<file path="src/rtl/lc3b_mem_port.sv">
// lc3b_mem_port: handshaked load/store port for the LC-3b datapath.
// Accepts one word/byte request, drives the memory bus until mem_resp,
// aligns/extends load data and holds the response until it is consumed.
// Optional build macro: MEM_PORT_TIMEOUT_EN (bounds the wait for mem_resp).
`timescale 1ns/1ps

module lc3b_mem_port #(
  parameter int unsigned DATA_W      = 16,
  parameter int unsigned ADDR_W      = 16,
  parameter int unsigned LANES       = DATA_W / 8,
  parameter int unsigned TIMEOUT_CYC = 255
) (
  input  logic              clk,
  input  logic              rst_n,
  input  logic              req_valid,
  output logic              req_ready,
  input  logic              req_write,
  input  logic              req_byte,
  input  logic [ADDR_W-1:0] req_addr,
  input  logic [DATA_W-1:0] req_wdata,
  output logic              resp_valid,
  input  logic              resp_ready,
  output logic [DATA_W-1:0] resp_rdata,
  output logic              resp_err,
  output logic [ADDR_W-1:0] mem_address,
  output logic              mem_read,
  output logic              mem_write,
  output logic [DATA_W-1:0] mem_wdata,
  output logic [LANES-1:0]  mem_byte_enable,
  input  logic [DATA_W-1:0] mem_rdata,
  input  logic              mem_resp
);

  localparam int unsigned LANE_W = $clog2(LANES);

  // Reject parameter combinations the datapath cannot represent.
  if ((DATA_W != 16 && DATA_W != 32) || TIMEOUT_CYC < 1 || TIMEOUT_CYC > 65535)
  begin : g_bad_param
    $error("lc3b_mem_port: illegal DATA_W or TIMEOUT_CYC");
  end

  typedef enum logic [1:0] {S_IDLE, S_ACCESS, S_RESP} state_e;

  state_e              state_q;
  logic                req_ready_q;
  logic                resp_valid_q;
  logic [DATA_W-1:0]   resp_rdata_q;
  logic                resp_err_q;
  logic [ADDR_W-1:0]   mem_address_q;
  logic                mem_read_q;
  logic                mem_write_q;
  logic [DATA_W-1:0]   mem_wdata_q;
  logic [LANES-1:0]    mem_be_q;
  logic [LANE_W-1:0]   lane_q;
  logic                byte_q;
  logic                write_q;

  logic [LANE_W-1:0]   lane_c;
  logic                misaligned_c;
  logic [ADDR_W-1:0]   addr_aligned_c;
  logic [LANES-1:0]    be_onehot_c;
  logic [7:0]          byte_sel_c;
  logic [DATA_W-1:0]   load_data_c;
  logic                tmo_expire_c;

  // Request decode: lane, alignment, word address and byte-lane enable.
  assign lane_c         = req_addr[LANE_W-1:0];
  assign misaligned_c   = !req_byte && (lane_c != '0);
  assign addr_aligned_c = {req_addr[ADDR_W-1:LANE_W], {LANE_W{1'b0}}};
  assign be_onehot_c    = LANES'(1) << lane_c;

  // Pick the addressed byte lane out of the returned word.
  always_comb begin
    byte_sel_c = '0;
    for (int unsigned i = 0; i < LANES; i++) begin
      if (lane_q == LANE_W'(i)) byte_sel_c = mem_rdata[8*i +: 8];
    end
    load_data_c = byte_q ? DATA_W'(byte_sel_c) : mem_rdata;
  end

`ifdef MEM_PORT_TIMEOUT_EN
  logic [15:0] tmo_cnt_q;

  // Cycles spent in ACCESS; zero on every entry.
  always_ff @(posedge clk or negedge rst_n) begin
    if (!rst_n)                  tmo_cnt_q <= '0;
    else if (state_q != S_ACCESS) tmo_cnt_q <= '0;
    else                         tmo_cnt_q <= tmo_cnt_q + 16'd1;
  end

  assign tmo_expire_c = (state_q == S_ACCESS) && (tmo_cnt_q == 16'(TIMEOUT_CYC - 1));
`else
  assign tmo_expire_c = 1'b0;
`endif

  // Port FSM with all outputs registered.
  always_ff @(posedge clk or negedge rst_n) begin
    if (!rst_n) begin
      state_q       <= S_IDLE;
      req_ready_q   <= 1'b1;
      resp_valid_q  <= 1'b0;
      resp_rdata_q  <= '0;
      resp_err_q    <= 1'b0;
      mem_address_q <= '0;
      mem_read_q    <= 1'b0;
      mem_write_q   <= 1'b0;
      mem_wdata_q   <= '0;
      mem_be_q      <= '0;
      lane_q        <= '0;
      byte_q        <= 1'b0;
      write_q       <= 1'b0;
    end else begin
      case (state_q)
        S_IDLE: begin
          if (!req_ready_q) begin
            // One settling cycle after a response keeps requests 3 cycles apart.
            req_ready_q <= 1'b1;
          end else if (req_valid) begin
            req_ready_q <= 1'b0;
            lane_q      <= lane_c;
            byte_q      <= req_byte;
            write_q     <= req_write;
            if (misaligned_c) begin
              state_q      <= S_RESP;
              resp_valid_q <= 1'b1;
              resp_err_q   <= 1'b1;
              resp_rdata_q <= '0;
            end else begin
              state_q       <= S_ACCESS;
              mem_address_q <= addr_aligned_c;
              mem_read_q    <= !req_write;
              mem_write_q   <= req_write;
              if (!req_write) begin
                mem_wdata_q <= '0;
                mem_be_q    <= '0;
              end else if (req_byte) begin
                mem_wdata_q <= {LANES{req_wdata[7:0]}};
                mem_be_q    <= be_onehot_c;
              end else begin
                mem_wdata_q <= req_wdata;
                mem_be_q    <= '1;
              end
            end
          end
        end
        S_ACCESS: begin
          if (mem_resp) begin
            state_q      <= S_RESP;
            mem_read_q   <= 1'b0;
            mem_write_q  <= 1'b0;
            resp_valid_q <= 1'b1;
            resp_err_q   <= 1'b0;
            resp_rdata_q <= write_q ? '0 : load_data_c;
          end else if (tmo_expire_c) begin
            state_q      <= S_RESP;
            mem_read_q   <= 1'b0;
            mem_write_q  <= 1'b0;
            resp_valid_q <= 1'b1;
            resp_err_q   <= 1'b1;
            resp_rdata_q <= '0;
          end
        end
        S_RESP: begin
          if (resp_ready) begin
            state_q      <= S_IDLE;
            resp_valid_q <= 1'b0;
          end
        end
        default: state_q <= S_IDLE;
      endcase
    end
  end

  assign req_ready       = req_ready_q;
  assign resp_valid      = resp_valid_q;
  assign resp_rdata      = resp_rdata_q;
  assign resp_err        = resp_err_q;
  assign mem_address     = mem_address_q;
  assign mem_read        = mem_read_q;
  assign mem_write       = mem_write_q;
  assign mem_wdata       = mem_wdata_q;
  assign mem_byte_enable = mem_be_q;

endmodule

</file>
<file path="config.mk">
export PLATFORM = asap7
export DESIGN_NAME = lc3b_mem_port
export DESIGN_NICKNAME = d
export VERILOG_FILES = /design/src/rtl/lc3b_mem_port.sv
export SDC_FILE = /design/constraint.sdc
export NUM_CORES = 1
export LEC_CHECK = 0
export ABC_AREA = 1
export BUFFER_PORTS_ARGS = -buffer_cell BUFx2_ASAP7_75t_R
export CAP_MARGIN = 30
export CORE_ASPECT_RATIO = 0.7
export CORE_MARGIN = 1
export CORE_UTILIZATION = 48
export CORNER = TC
export DETAILED_ROUTE_END_ITERATION = 6
export PLACE_DENSITY = 0.79
export SYNTH_ARGS = -nofsm -noshare
export SYNTH_HDL_FRONTEND = slang
export SYNTH_SLANG_ARGS = --single-unit
</file>
<file path="constraint.sdc">
# times in ps, capacitances in fF
create_clock -name clk -period 230 [get_ports clk]
set_input_delay 46 -clock clk [delete_from_list [all_inputs] [get_ports clk]]
set_output_delay 46 -clock clk [all_outputs]
set_load 5 [all_outputs]
</file>
# Word level (Yosys, flattened, before mapping)
# Cells that the tools add are included.
[totals] mem_bits_rw=0 n_memories=0 romBits=0 reg_bits=59 latchBits=0 out_inout_bits=55 input_bits=55
[classes] n_mul=0 n_reduce_logical=12 eq_ne=8 order_cmp=0 muxes=36 bitwise=1 addsub=0 div_mod_pow=0 shifts=1
[ops] op="16-bit two-way mux" count=8
[ops] op="16-bit case mux with 2 select lines" count=1
[ops] op="1-bit two-way mux" count=14
[ops] op="2-bit two-way mux" count=7
[ops] op="2-bit != test (second input constant)" count=6
[ops] op="5-bit AND reduction" count=2
[ops] op="8-bit two-way mux" count=1
[ops] op="4-bit AND reduction" count=2
[ops] op="1-bit case mux with 2 select lines" count=3
[ops] op="2-bit case mux with 3 select lines" count=1
[ops] op="6-bit AND reduction" count=1
[ops] op="1-bit case mux with 3 select lines" count=1
[ops] op="3-bit AND reduction" count=1
[ops] op="3-bit nonzero test" count=1
[ops] op="2-bit by 1-bit == test with 1-bit output (second input constant)" count=1
[ops] op="2-bit == test (second input constant)" count=1
[ops] op="1-bit zero test" count=2
[ops] op="2-bit zero test" count=1
[ops] op="2-bit nonzero test" count=1
[ops] op="1-bit by 1-bit left shift with 2-bit output (first input constant)" count=1
[ops] op="1-bit logical AND" count=1
[ops] op="1-bit inverter" count=1

# Depth between registers and ports, before layout
# Gate-level depths: netlist (run 1).
[logic_depth] ltp_word=6 mapped_depth=8 mapped_depth_nobuf=7

# Worst setup path after synthesis (run 1)
# No wires, ideal clock.
[synth_path] kind="register -> register" from="reg state_q[1]" to="reg resp_rdata_q[10] (netlist: resp_rdata[10])" stages_incl_launch_ff=8 path_slack_ps=-25.0 synth_period_minus_slack_ps=255.0 t_arrival_ps=232.1 required_ps=207.1 cell_sequence="DFFASRHQNx1 -> INVx2 -> AO21x2 -> NOR2x2 -> NAND2x2 -> BUFx6f -> NAND2x1 -> NAND2x1"
[synth_between] elab_chain_cells=3 word_cells_on_any_way=9
[synth_lines] element="start: declaration" line_no="44" text="state_e state_q;"
[synth_lines] element="start signal: assignment" line_no="99" text="state_q <= S_IDLE;"
[synth_lines] element="start signal: assignment" line_no="124" text="state_q <= S_RESP;"
[synth_lines] element="start signal: assignment" line_no="129" text="state_q <= S_ACCESS;"
[synth_lines] element="2-bit by 1-bit == test with 1-bit output or 2-bit zero test (tied branches)" line_no="113" text="case (state_q)"
[synth_lines] element="2-bit != test (no source line) or 2-bit nonzero test (tied branches)"
[synth_lines] element="5-bit AND reduction (no source line)"
[synth_lines] element="end signal: assignment" line_no="153" text="resp_rdata_q <= write_q ? '0 : load_data_c;"
[synth_lines] element="end: declaration" line_no="47" text="logic [DATA_W-1:0] resp_rdata_q;"
# Several ways; a longest one is shown, not always the timed one.
# A chain may end at the register's enable or synchronous reset.

# Worst setup path in the final report (run 1)
[layout_path] from="reg state_q[0]" to="reg resp_rdata_q[3] (netlist: resp_rdata[3])"
# The elaborated chain is that of the path after synthesis.

==> results of run 1 <==
[cell type report]
| cell class | count | share of cell area |
|---|---|---|
| Tap cell | 60 | 0.0277 |
| Clock buffer | 15 | 0.0316 |
| Tie cell | 60 | 0.0415 |
| Timing Repair Buffer | 143 | 0.186 |
| Multi-Input combinational cell | 188 | 0.309 |
| Inverter | 72 | 0.0510 |
| Sequential cell | 59 | 0.354 |
[worst max-delay path by stage]
stage	start	to	slack (ps)	cells past startpoint
6_report	state_q[0]$_DFFE_PN0P_	resp_rdata[3]$_DFFE_PN0P_	-11	7
5_1_grt	state_q[0]$_DFFE_PN0P_	resp_rdata[9]$_DFFE_PN0P_	-19	8
4_1_cts	state_q[0]$_DFFE_PN0P_	resp_rdata[12]$_DFFE_PN0P_	-8	8
3_5_place_dp	state_q[1]$_DFFE_PN0P_	mem_wdata[7]$_DFFE_PN0P_	-13	6
3_3_place_gp	state_q[1]$_DFFE_PN0P_	mem_address[12]$_DFFE_PN0P_	-9	6
2_1_floorplan	state_q[1]$_DFFE_PN0P_	resp_rdata[10]$_DFFE_PN0P_	-25	7
[worst reg2reg max path, stage delays in order, from the launching register on]
cell and delay [ps]:
DFFASRHQNx1 72, BUFx6f 29, INVx4 10, AO21x2 25
NOR2x2 18, NAND2x2 19, INVx2 28, AOI21x1 21
[cells in the final DEF, fill, tap and decap left out, drive strengths merged, types with 3 or more instances in the layout]
cell         n
BUF        158
AND2         3
AO21        38
NOR2        36
OA21        24
NAND3       10
OAI22        9
INV         72
NAND2       34
AOI21       19
DFFASRHQN   59
TIEHI       59
AND3         9
OAI21        4
[routing by layer]
layer	up-vias	track usage	wire length (um)
M1	1379	-	-
M2	1888	0.195	363
M3	277	0.163	456
M4	76	0.0412	131
M5	0	0.0365	63
M6	0	0	0
M7	-	0	0
[per-stage QoR]
stage,instances,total power (W),worst slack (ps),utilization
final,597,0.00193,-10.7,0.666
after global placement,573,0.00162,-9.43,0.630
after global routing,597,0.00199,-18.7,0.666
after CTS,592,0.00191,-8.01,0.657
after floorplan,394,0.00136,-25.0,-
after detailed placement,573,0.00163,-12.8,0.630
[state kept, by name, summed over array words and instances, names as in the netlist, 2 cells and up]
| signal | cells |
|---|---|
| mem_address | 15 |
| mem_byte_enable | 2 |
| mem_wdata | 16 |
| resp_rdata | 16 |
| state_q | 2 |
[power by group through the flow]
stage	clock (W)	combinational, W	sequential, W
3_3_place_gp	0	0.00104	0.000573
4_1_cts	0.000267	0.00108	0.000563
2_1_floorplan	0	0.000807	0.000557
3_5_place_dp	0	0.00106	0.000573
5_1_grt	0.000279	0.00114	0.000573
6_report	0.000266	0.00110	0.000565
[cells by family (layout without fill, tap and decap cells)]
logic type      after synthesis  in the layout  share of synthesized area
compound gates               94             94                      0.211
buf+inv                      89            230                      0.105
flops                        59             59                      0.483
other cells                   2             60                    0.00189
simple gates                 92             94                      0.200
[timing repair]
item | 4_1_cts | 5_1_grt
gates resized for setup | 3 | 9
setup buffers | 4 | 1
endpoints found under the setup margin | 51 | 44
pin swaps | 0 | 2
endpoints found under the hold margin | 0 | 0
cloned | 0 | 5
==> impl_metrics.csv, run 1 <==
group,metric,value,unit
critical_path,cp_max_fo,9,
clock_tree,cts_tree,"built",
pwr,power_density,30500,nW/um2
logic_synthesis,yosys.area.top_type,"DFFASRHQNx1",
placed_design,placed_area,59.8,um2
floorplanning,fp.dieH,10.2,um
flow_run,cap_viol_max_count,0,
sta,max_freq,4.16,GHz
global_route,grt_pass1_vias,3459,
min_path,hold_depth,3,
clock_tree,cts.sinks,59,
floorplanning,pin_count,110,
critical_path,path_cells,"BUFx6f, INVx4, AO21x2, NOR2x2, NAND2x2, INVx2, AOI21x1",
global_route,grt_pass1_wl,1590,um
pwr,sw_frac_of_total,0.444,
critical_path,critPathKind,"reg2reg",
critical_path,crit_required,271,ps
critical_path,end_kind,"register",
clock_tree,hold_buffers,0,
status,status,"complete, but fails checks",
logic_synthesis,ys.flop_type,"DFFASRHQNx1",
final_layout,drive_gt1_frac,0.374,
logic_synthesis,synth_seq_cells,59,
critical_path,rr_worst_depth,7,
logic_synthesis,synth.area.top_cells,"DFFASRHQNx1 (48%), AO21x1 (7.0%), INVx1 (6.5%)",
logic_synthesis,synth.cell_area,46.4,um2
routing,firstDrtPassIters,3,
logic_synthesis,synthArstFlopShare,1.00,
floorplanning,core,94.9,um2
logic_synthesis,syn_area_per_cell,0.138,um2
critical_path,slowest_delay,72,ps
final_layout,multi_input_area,19.5,um2
pwr,ir_worst_vdd,0.00727,V
clock_tree,clock_path_buffers,2,
routing,drt-total-wl,1020,um
placed_design,routabilityCongestion,0.536,
floorplanning,initial_core_util,0.488,
sta,finalCritPeriodShare,1.05,
sta,relSlewSlack,0.647,
critical_path,worst_ep_arrival_time,282,ps
sta,hold_viol_final,0,
critical_path,crit_slowest_cell,"DFFASRHQNx1",
clock_tree,clk_pin_slew,19,ps
final_layout,finalNetCount,588,
routing,routed_via_density,6.06,
critical_path,worst-path-buf-inv,3,
clock_tree,htree_levels,3,
logic_synthesis,yosys_warnings,1,
sta,layout_setup_ws,-10.7,ps
global_route,gr-total-overflow,0,
min_path,worst_hold_path.endpoint,"mem_wdata[0]$_DFFE_PN0P_",
final_layout,fillCellCount,510,
final_layout,ff_latch_area,22.4,um2
critical_path,r2r_end,"resp_rdata[3]$_DFFE_PN0P_",
pwr,power_frac_seq,0.293,
final_layout,fin_area,63.2,um2
sta,skew,3.95,ps
pwr,p_leak,44.7,nW
logic_synthesis,synth_cell_types,24,
floorplanning,row_count,30,
logic_synthesis,yosysMostFrequentCell,"INVx1",
pwr,pwr-share-clk,0.138,
routing,drc,0,
final_layout,diodes,0,
routing,drt_iter0_drc,74,
sta,rsz0062_at_grt,"true",
sta,finalSetupTns,-148,ps
pwr,switchingPower,0.000856,W
status,violations,"setup timing",
logic_synthesis,synth_top_area_share,0.483,
logic_synthesis,seq_area_frac_synth,0.483,
placed_design,port_buffers,108,
critical_path,worstSetupStartpointType,"register",
logic_synthesis,netlist_top_cells_count,"INVx1 (69), DFFASRHQNx1 (59), AO21x1 (37), NOR2x1 (32), NAND2x1 (29)",
min_path,hp-start,"req_wdata[0]",
critical_path,r2r_start,"state_q[0]$_DFFE_PN0P_",
min_path,min_path_type,"in2reg",
pwr,power.internal,0.00107,W
logic_synthesis,synth_cells,336,
floorplanning,dieArea,141,um2
final_layout,area_growth,36.4,%
sta,setup_viol,21,
sta,worst_slew_pin_slew,113,ps
floorplanning,die_x,13.7,um
pwr,pwr-share-comb,0.569,
sta,maxSlewViolCount,0,
clock_tree,numCtsBuffers,9,
sta,period_minus_slack,241,ps
routing,vias,3620,
clock_tree,insertion_delay,61,ps
critical_path,cp_top_family,"flip-flops",
placed_design,dp_hpwl,754,um
routing,antenna_left,0,
critical_path,rrSetupSlack,-11,ps
clock_tree,cts-root-buf,"BUFx4",
global_route,grt_max_degree,60,
sta,fin_hold_ws,3.12,ps
routing,wl_per_cell,1.70,um
global_route,track_usage,0.0885,
Power figures use the tool's default switching activity.
==> run 2, diff against run 1 <==
Settings changed: SETUP_SLACK_MARGIN from default to 10.0.
==> impl_metrics.csv, run 2 (synthesis gave the netlist of run 1 again) <==
group,metric,value,unit
clock_tree,cts.sinks,59,
floorplanning,pin_count,110,
min_path,worst_hold_path.endpoint,"mem_wdata[0]$_DFFE_PN0P_",
critical_path,critPathKind,"reg2reg",
final_layout,layout_common_cells,"BUFx2 (92), BUFx3 (70), INVx1 (69), DFFASRHQNx1 (59), TIEHIx1 (59)",
placed_design,dpl_worst_slack,-12.8,ps
routing,firstDrtPassIters,2,
critical_path,cp_max_fo,7,
final_layout,finalNetCount,622,
critical_path,crit_required,273,ps
sta,period_minus_slack,241,ps
final_layout,drive_gt1_frac,0.429,
global_route,grt_pass1_vias,3513,
status,status,"complete, but fails checks",
sta,setup_viol,29,
final_layout,fin_area,67.2,um2
clock_tree,numCtsBuffers,9,
critical_path,slowest_delay,71,ps
floorplanning,die_x,13.7,um
flow_run,cap_viol_max_count,0,
min_path,hp-start,"req_wdata[0]",
sta,layout_setup_ws,-10.7,ps
clock_tree,insertion_delay,61,ps
sta,maxSlewViolCount,0,
final_layout,diodes,0,
clock_tree,cts-root-buf,"BUFx4",
routing,vias,3795,
routing,wl_per_cell,1.69,um
pwr,power_density,31000,nW/um2
sta,worst_slew_pin_slew,129,ps
critical_path,path_cells,"AND2x2, NAND2x2, NOR2x2, BUFx6f, BUFx12f, NOR2x1, AO21x1",
critical_path,r2r_end,"mem_address[2]$_DFFE_PN0P_",
clock_tree,clk_pin_slew,19,ps
placed_design,port_buffers,108,
critical_path,rrSetupSlack,-11,ps
global_route,gr-total-overflow,0,
critical_path,end_kind,"register",
routing,routed_via_density,6.01,
floorplanning,row_count,30,
min_path,hold_depth,3,
min_path,min_path_type,"in2reg",
placed_design,routabilityCongestion,0.536,
routing,antenna_left,0,
status,violations,"setup timing",
floorplanning,initial_core_util,0.488,
sta,relSlewSlack,0.597,
final_layout,area_growth,45.0,%
floorplanning,dieArea,141,um2
sta,finalCritPeriodShare,1.05,
sta,hold_viol_final,0,
clock_tree,cts_tree,"built",
placed_design,placed_area,59.8,um2
final_layout,final_common_cell,"BUFx2",
sta,rsz0062_at_grt,"true",
floorplanning,fp.dieH,10.2,um
global_route,grt_max_degree,60,
routing,drt_iter0_drc,57,
critical_path,crit_slowest_cell,"DFFASRHQNx1",
routing,drt-total-wl,1070,um
pwr,ir_worst_vdd,0.00760,V
placed_design,dp_hpwl,754,um
sta,skew,3.97,ps
critical_path,worstSetupStartpointType,"register",
clock_tree,clock_path_buffers,2,
critical_path,worst_ep_arrival_time,284,ps
pwr,p_leak,50.8,nW
clock_tree,htree_levels,3,
critical_path,rr_worst_depth,7,
floorplanning,core,94.9,um2
global_route,track_usage,0.0924,
routing,drc,0,
critical_path,r2r_start,"state_q[0]$_DFFE_PN0P_",
global_route,grt_pass1_wl,1650,um
sta,max_freq,4.15,GHz
run 2: area by class of cell:
class	count	area (um2)
fill	488	27.7
tie	60	2.62
multi-input combinational	188	20.1
sequential	59	22.4
tap	60	1.75
timing repair buffer	177	15.2
inverter	72	3.22
clock buffer	15	2.00
run 2: critical path, delay by kind of cell (launching register included):
kind	cells	cell delay [ps]
AOI/OAI and AO/OA	1	16
buffers and inverters	2	47
DFF	1	71
and+or+nand+nor	4	86
run 2: metal layers:
layer  up-vias  share of wire  track usage  wire, um
M3         281           0.46        0.172       496
M2        1990           0.35        0.208       375
M1        1447              -            -         -
M7           -              0            0         0
M4          77           0.13       0.0395       134
M6           0              0            0         0
M5           0          0.057       0.0356        61
run 2: power by group:
part | total [W] | switching (W) | internal [W]
clock | 0.000266 | 0.000106 | 0.000160
combinational | 0.00126 | 0.000712 | 0.000550
sequential | 0.000556 | 0.0000814 | 0.000474
total | 0.00208 | 0.000899 | 0.00118
run 2: metrics by stage:
| step | setup TNS [ps] | hold slack [ps] | util | std cells | total power (W) |
|---|---|---|---|---|---|
| global placement | -328 | 56.9 | 0.630 | 573 | 0.00162 |
| detailed placement | -461 | 56.8 | 0.630 | 573 | 0.00163 |
| global route | -445 | 1.19 | 0.708 | 631 | 0.00215 |
| floorplan | -720 | 19.3 | - | 394 | 0.00136 |
| CTS | -95.8 | 1.75 | 0.670 | 600 | 0.00194 |
| finish | -200 | 2.99 | 0.708 | 631 | 0.00208 |
run 2: how the worst max path moves through the flow:
| stage | from | endpoint | slack, ps | cells past startpoint |
|---|---|---|---|---|
| 3_5_place_dp | state_q[1]$_DFFE_PN0P_ | mem_wdata[7]$_DFFE_PN0P_ | -13 | 6 |
| 4_1_cts | state_q[0]$_DFFE_PN0P_ | resp_rdata[12]$_DFFE_PN0P_ | -7 | 8 |
| 2_1_floorplan | state_q[1]$_DFFE_PN0P_ | resp_rdata[10]$_DFFE_PN0P_ | -25 | 7 |
| 3_3_place_gp | state_q[1]$_DFFE_PN0P_ | mem_address[12]$_DFFE_PN0P_ | -9 | 6 |
| 5_1_grt | state_q[0]$_DFFE_PN0P_ | mem_address[2]$_DFFE_PN0P_ | -19 | 7 |
| 6_report | state_q[0]$_DFFE_PN0P_ | mem_address[2]$_DFFE_PN0P_ | -11 | 7 |
run 2: timing repair:
action,4_1_cts,5_1_grt
setup buffers,7,34
endpoints found under the setup margin,60,94
resized for setup,15,30
gates cloned,6,1
hold endpoints to repair,0,2
hold buffers,0,1
pin swaps,3,2
==> run 3, diff against run 2 <==
Settings changed: CORE_ASPECT_RATIO 0.7 to 0.6.
==> impl_metrics.csv, run 3 (synthesis gave the netlist of run 1 again) <==
group,metric,value,unit
pwr,sw_frac_of_total,0.440,
global_route,gr-total-overflow,0,
routing,drt-total-wl,1120,um
sta,finalCritPeriodShare,1.05,
floorplanning,initial_core_util,0.503,
routing,wl_per_cell,1.76,um
pwr,ir_worst_vdd,0.00767,V
floorplanning,core,92.1,um2
global_route,grt_pass1_vias,3462,
sta,maxSlewViolCount,0,
sta,worst_slew_pin_slew,74.5,ps
global_route,grt_pass1_wl,1660,um
sta,setup_viol,49,
pwr,power_frac_seq,0.265,
pwr,pwr-share-comb,0.613,
pwr,power,0.00209,W
floorplanning,dieArea,141,um2
final_layout,fillCellCount,451,
floorplanning,fp.dieH,9.61,um
pwr,p_leak,52.3,nW
sta,layout_setup_ws,-12.3,ps
final_layout,multi_input_area,19.9,um2
final_layout,diodes,0,
final_layout,final_common_cell,"BUFx2",
sta,rsz0062_at_grt,"true",
routing,drt_iter0_drc,90,
sta,skew,3.58,ps
critical_path,r2r_start,"state_q[0]$_DFFE_PN0P_",
placed_design,routabilityCongestion,0.576,
global_route,grt_use_m3,0.165,
clock_tree,cts.sinks,59,
sta,hold_viol_final,0,
critical_path,rrSetupSlack,-12,ps
routing,wl_m4,162,um
clock_tree,insertion_delay,61,ps
routing,routed_via_density,6.10,
critical_path,worstSetupStartpointType,"register",
placed_design,dp_cells,565,
critical_path,end_kind,"register",
placed_design,port_buffers,108,
sta,period_minus_slack,242,ps
global_route,grt.m4_usage,0.0441,
floorplanning,die_x,14.7,um
clock_tree,clock_path_buffers,2,
pwr,power_density,30800,nW/um2
floorplanning,row_count,27,
final_layout,finalNetCount,633,
critical_path,worst_ep_arrival_time,286,ps
clock_tree,clk_pin_slew,23,ps
routing,wl_m3,497,um
final_layout,final_cells,637,
routing,drc,0,
global_route,grt_max_degree,33,
final_layout,ff_latch_area,22.4,um2
sta,finalSetupTns,-262,ps
placed_design,dp_hpwl,780,um
floorplanning,pin_count,110,
sta,relSlewSlack,0.767,
flow_run,cap_viol_max_count,0,
final_layout,final_util,0.736,
routing,antenna_left,0,
status,violations,"setup timing",
pwr,power.internal,0.00117,W
global_route,busiest_layer,"M2",
status,status,"complete, but fails checks",
critical_path,timing.critical_path.from,"state_q[0]$_DFFE_PN0P_",
clock_tree,cts-root-buf,"BUFx4",
critical_path,critPathKind,"reg2reg",
pwr,switchingPower,0.000918,W
global_route,grt_use_m2,0.221,
global_route,track_usage,0.0945,
critical_path,cp_max_fo,8,
final_layout,layout_common_cells,"BUFx2 (89), BUFx3 (84), INVx1 (65), DFFASRHQNx1 (59), TIEHIx1 (59)",
min_path,min_path_type,"in2async",
placed_design,dpl_worst_slack,-18.5,ps
routing,vias,3888,
critical_path,crit_required,274,ps
routing,m2_length,397,um
pwr,pwr-share-clk,0.122,
clock_tree,numCtsBuffers,9,
final_layout,area_growth,46.2,%
clock_tree,htree_levels,3,
clock_tree,cts_tree,"built",
final_layout,drive_gt1_frac,0.441,
routing,firstDrtPassIters,3,
sta,max_freq,4.13,GHz
-- run 3: cell types whose count changed in the layout (fill, tap and decap cells not counted), moves of 4 or more --
cell     before  now
BUFx3        70   84
BUFx8         5    0
INVx1        69   65
NAND2x1      29   25
NAND2x2       5    9
NOR2x1       19   27
NOR2x2       17    9
-- run 3: path summary, 6_finish.rpt --
| kind | endpoint | depth (start not counted) |
|---|---|---|
| min in group clk | mem_address[2]$_DFFE_PN0P_ | 2 |
| min | resp_rdata[3]$_DFFE_PN0P_ | 2 |
| max reg2reg | mem_address[12]$_DFFE_PN0P_ | 7 |
| min reg2reg | resp_err$_DFFE_PN0P_ | 1 |
| max | mem_address[12]$_DFFE_PN0P_ | 7 |
| max in group asynchronous | mem_address[14]$_DFFE_PN0P_ | 3 |
-- run 3: power by group through the flow --
stage	logic (W)	registers, W	clock network, W
6_report	0.00128	0.000553	0.000254
5_1_grt	0.00133	0.000559	0.000265
4_1_cts	0.00113	0.000563	0.000255
3_5_place_dp	0.00104	0.000575	0
3_3_place_gp	0.00103	0.000573	0
2_1_floorplan	0.000807	0.000557	0
-- run 3: what timing repair did --
item	in CTS	in global routing
setup buffers	9	29
gates cloned	7	1
endpoints found under the setup margin	58	103
pin swaps	8	8
resized for setup	24	35
hold buffers	1	9
endpoints found under the hold margin	12	9
-- run 3: final cells by class --
cell class	instances	area share
Timing Repair Buffer	187	0.237
Clock inverter	4	0.00516
Inverter	72	0.0488
Multi-Input combinational cell	188	0.293
Sequential cell	59	0.330
Clock buffer	12	0.0226
Tie cell	60	0.0387
Tap cell	54	0.0232
Timing Repair inverter	1	0.00108
-- run 3: stage by stage --
step                hold slack [ps]  area [um2]
detailed placement             56.6        59.4
finish                         2.38        67.8
global route                0.00971        67.8
floorplan                      19.3        49.3
global placement               56.1        59.4
CTS                           0.703        63.7
-- run 3: critical path, stage by stage (launching register included) --
cell         delay, ps
DFFASRHQNx1         64
BUFx3               24
AND2x2              22
NAND2x2             15
NOR2x2              27
BUFx6f              34
NOR2x1              14
AO21x1              18
-- run 3: layer usage --
layer	vias to the layer above	share of wire
M1	1470	-
M2	2029	0.35
M3	309	0.44
M4	80	0.14
M5	0	0.059
M6	0	0
M7	-	0
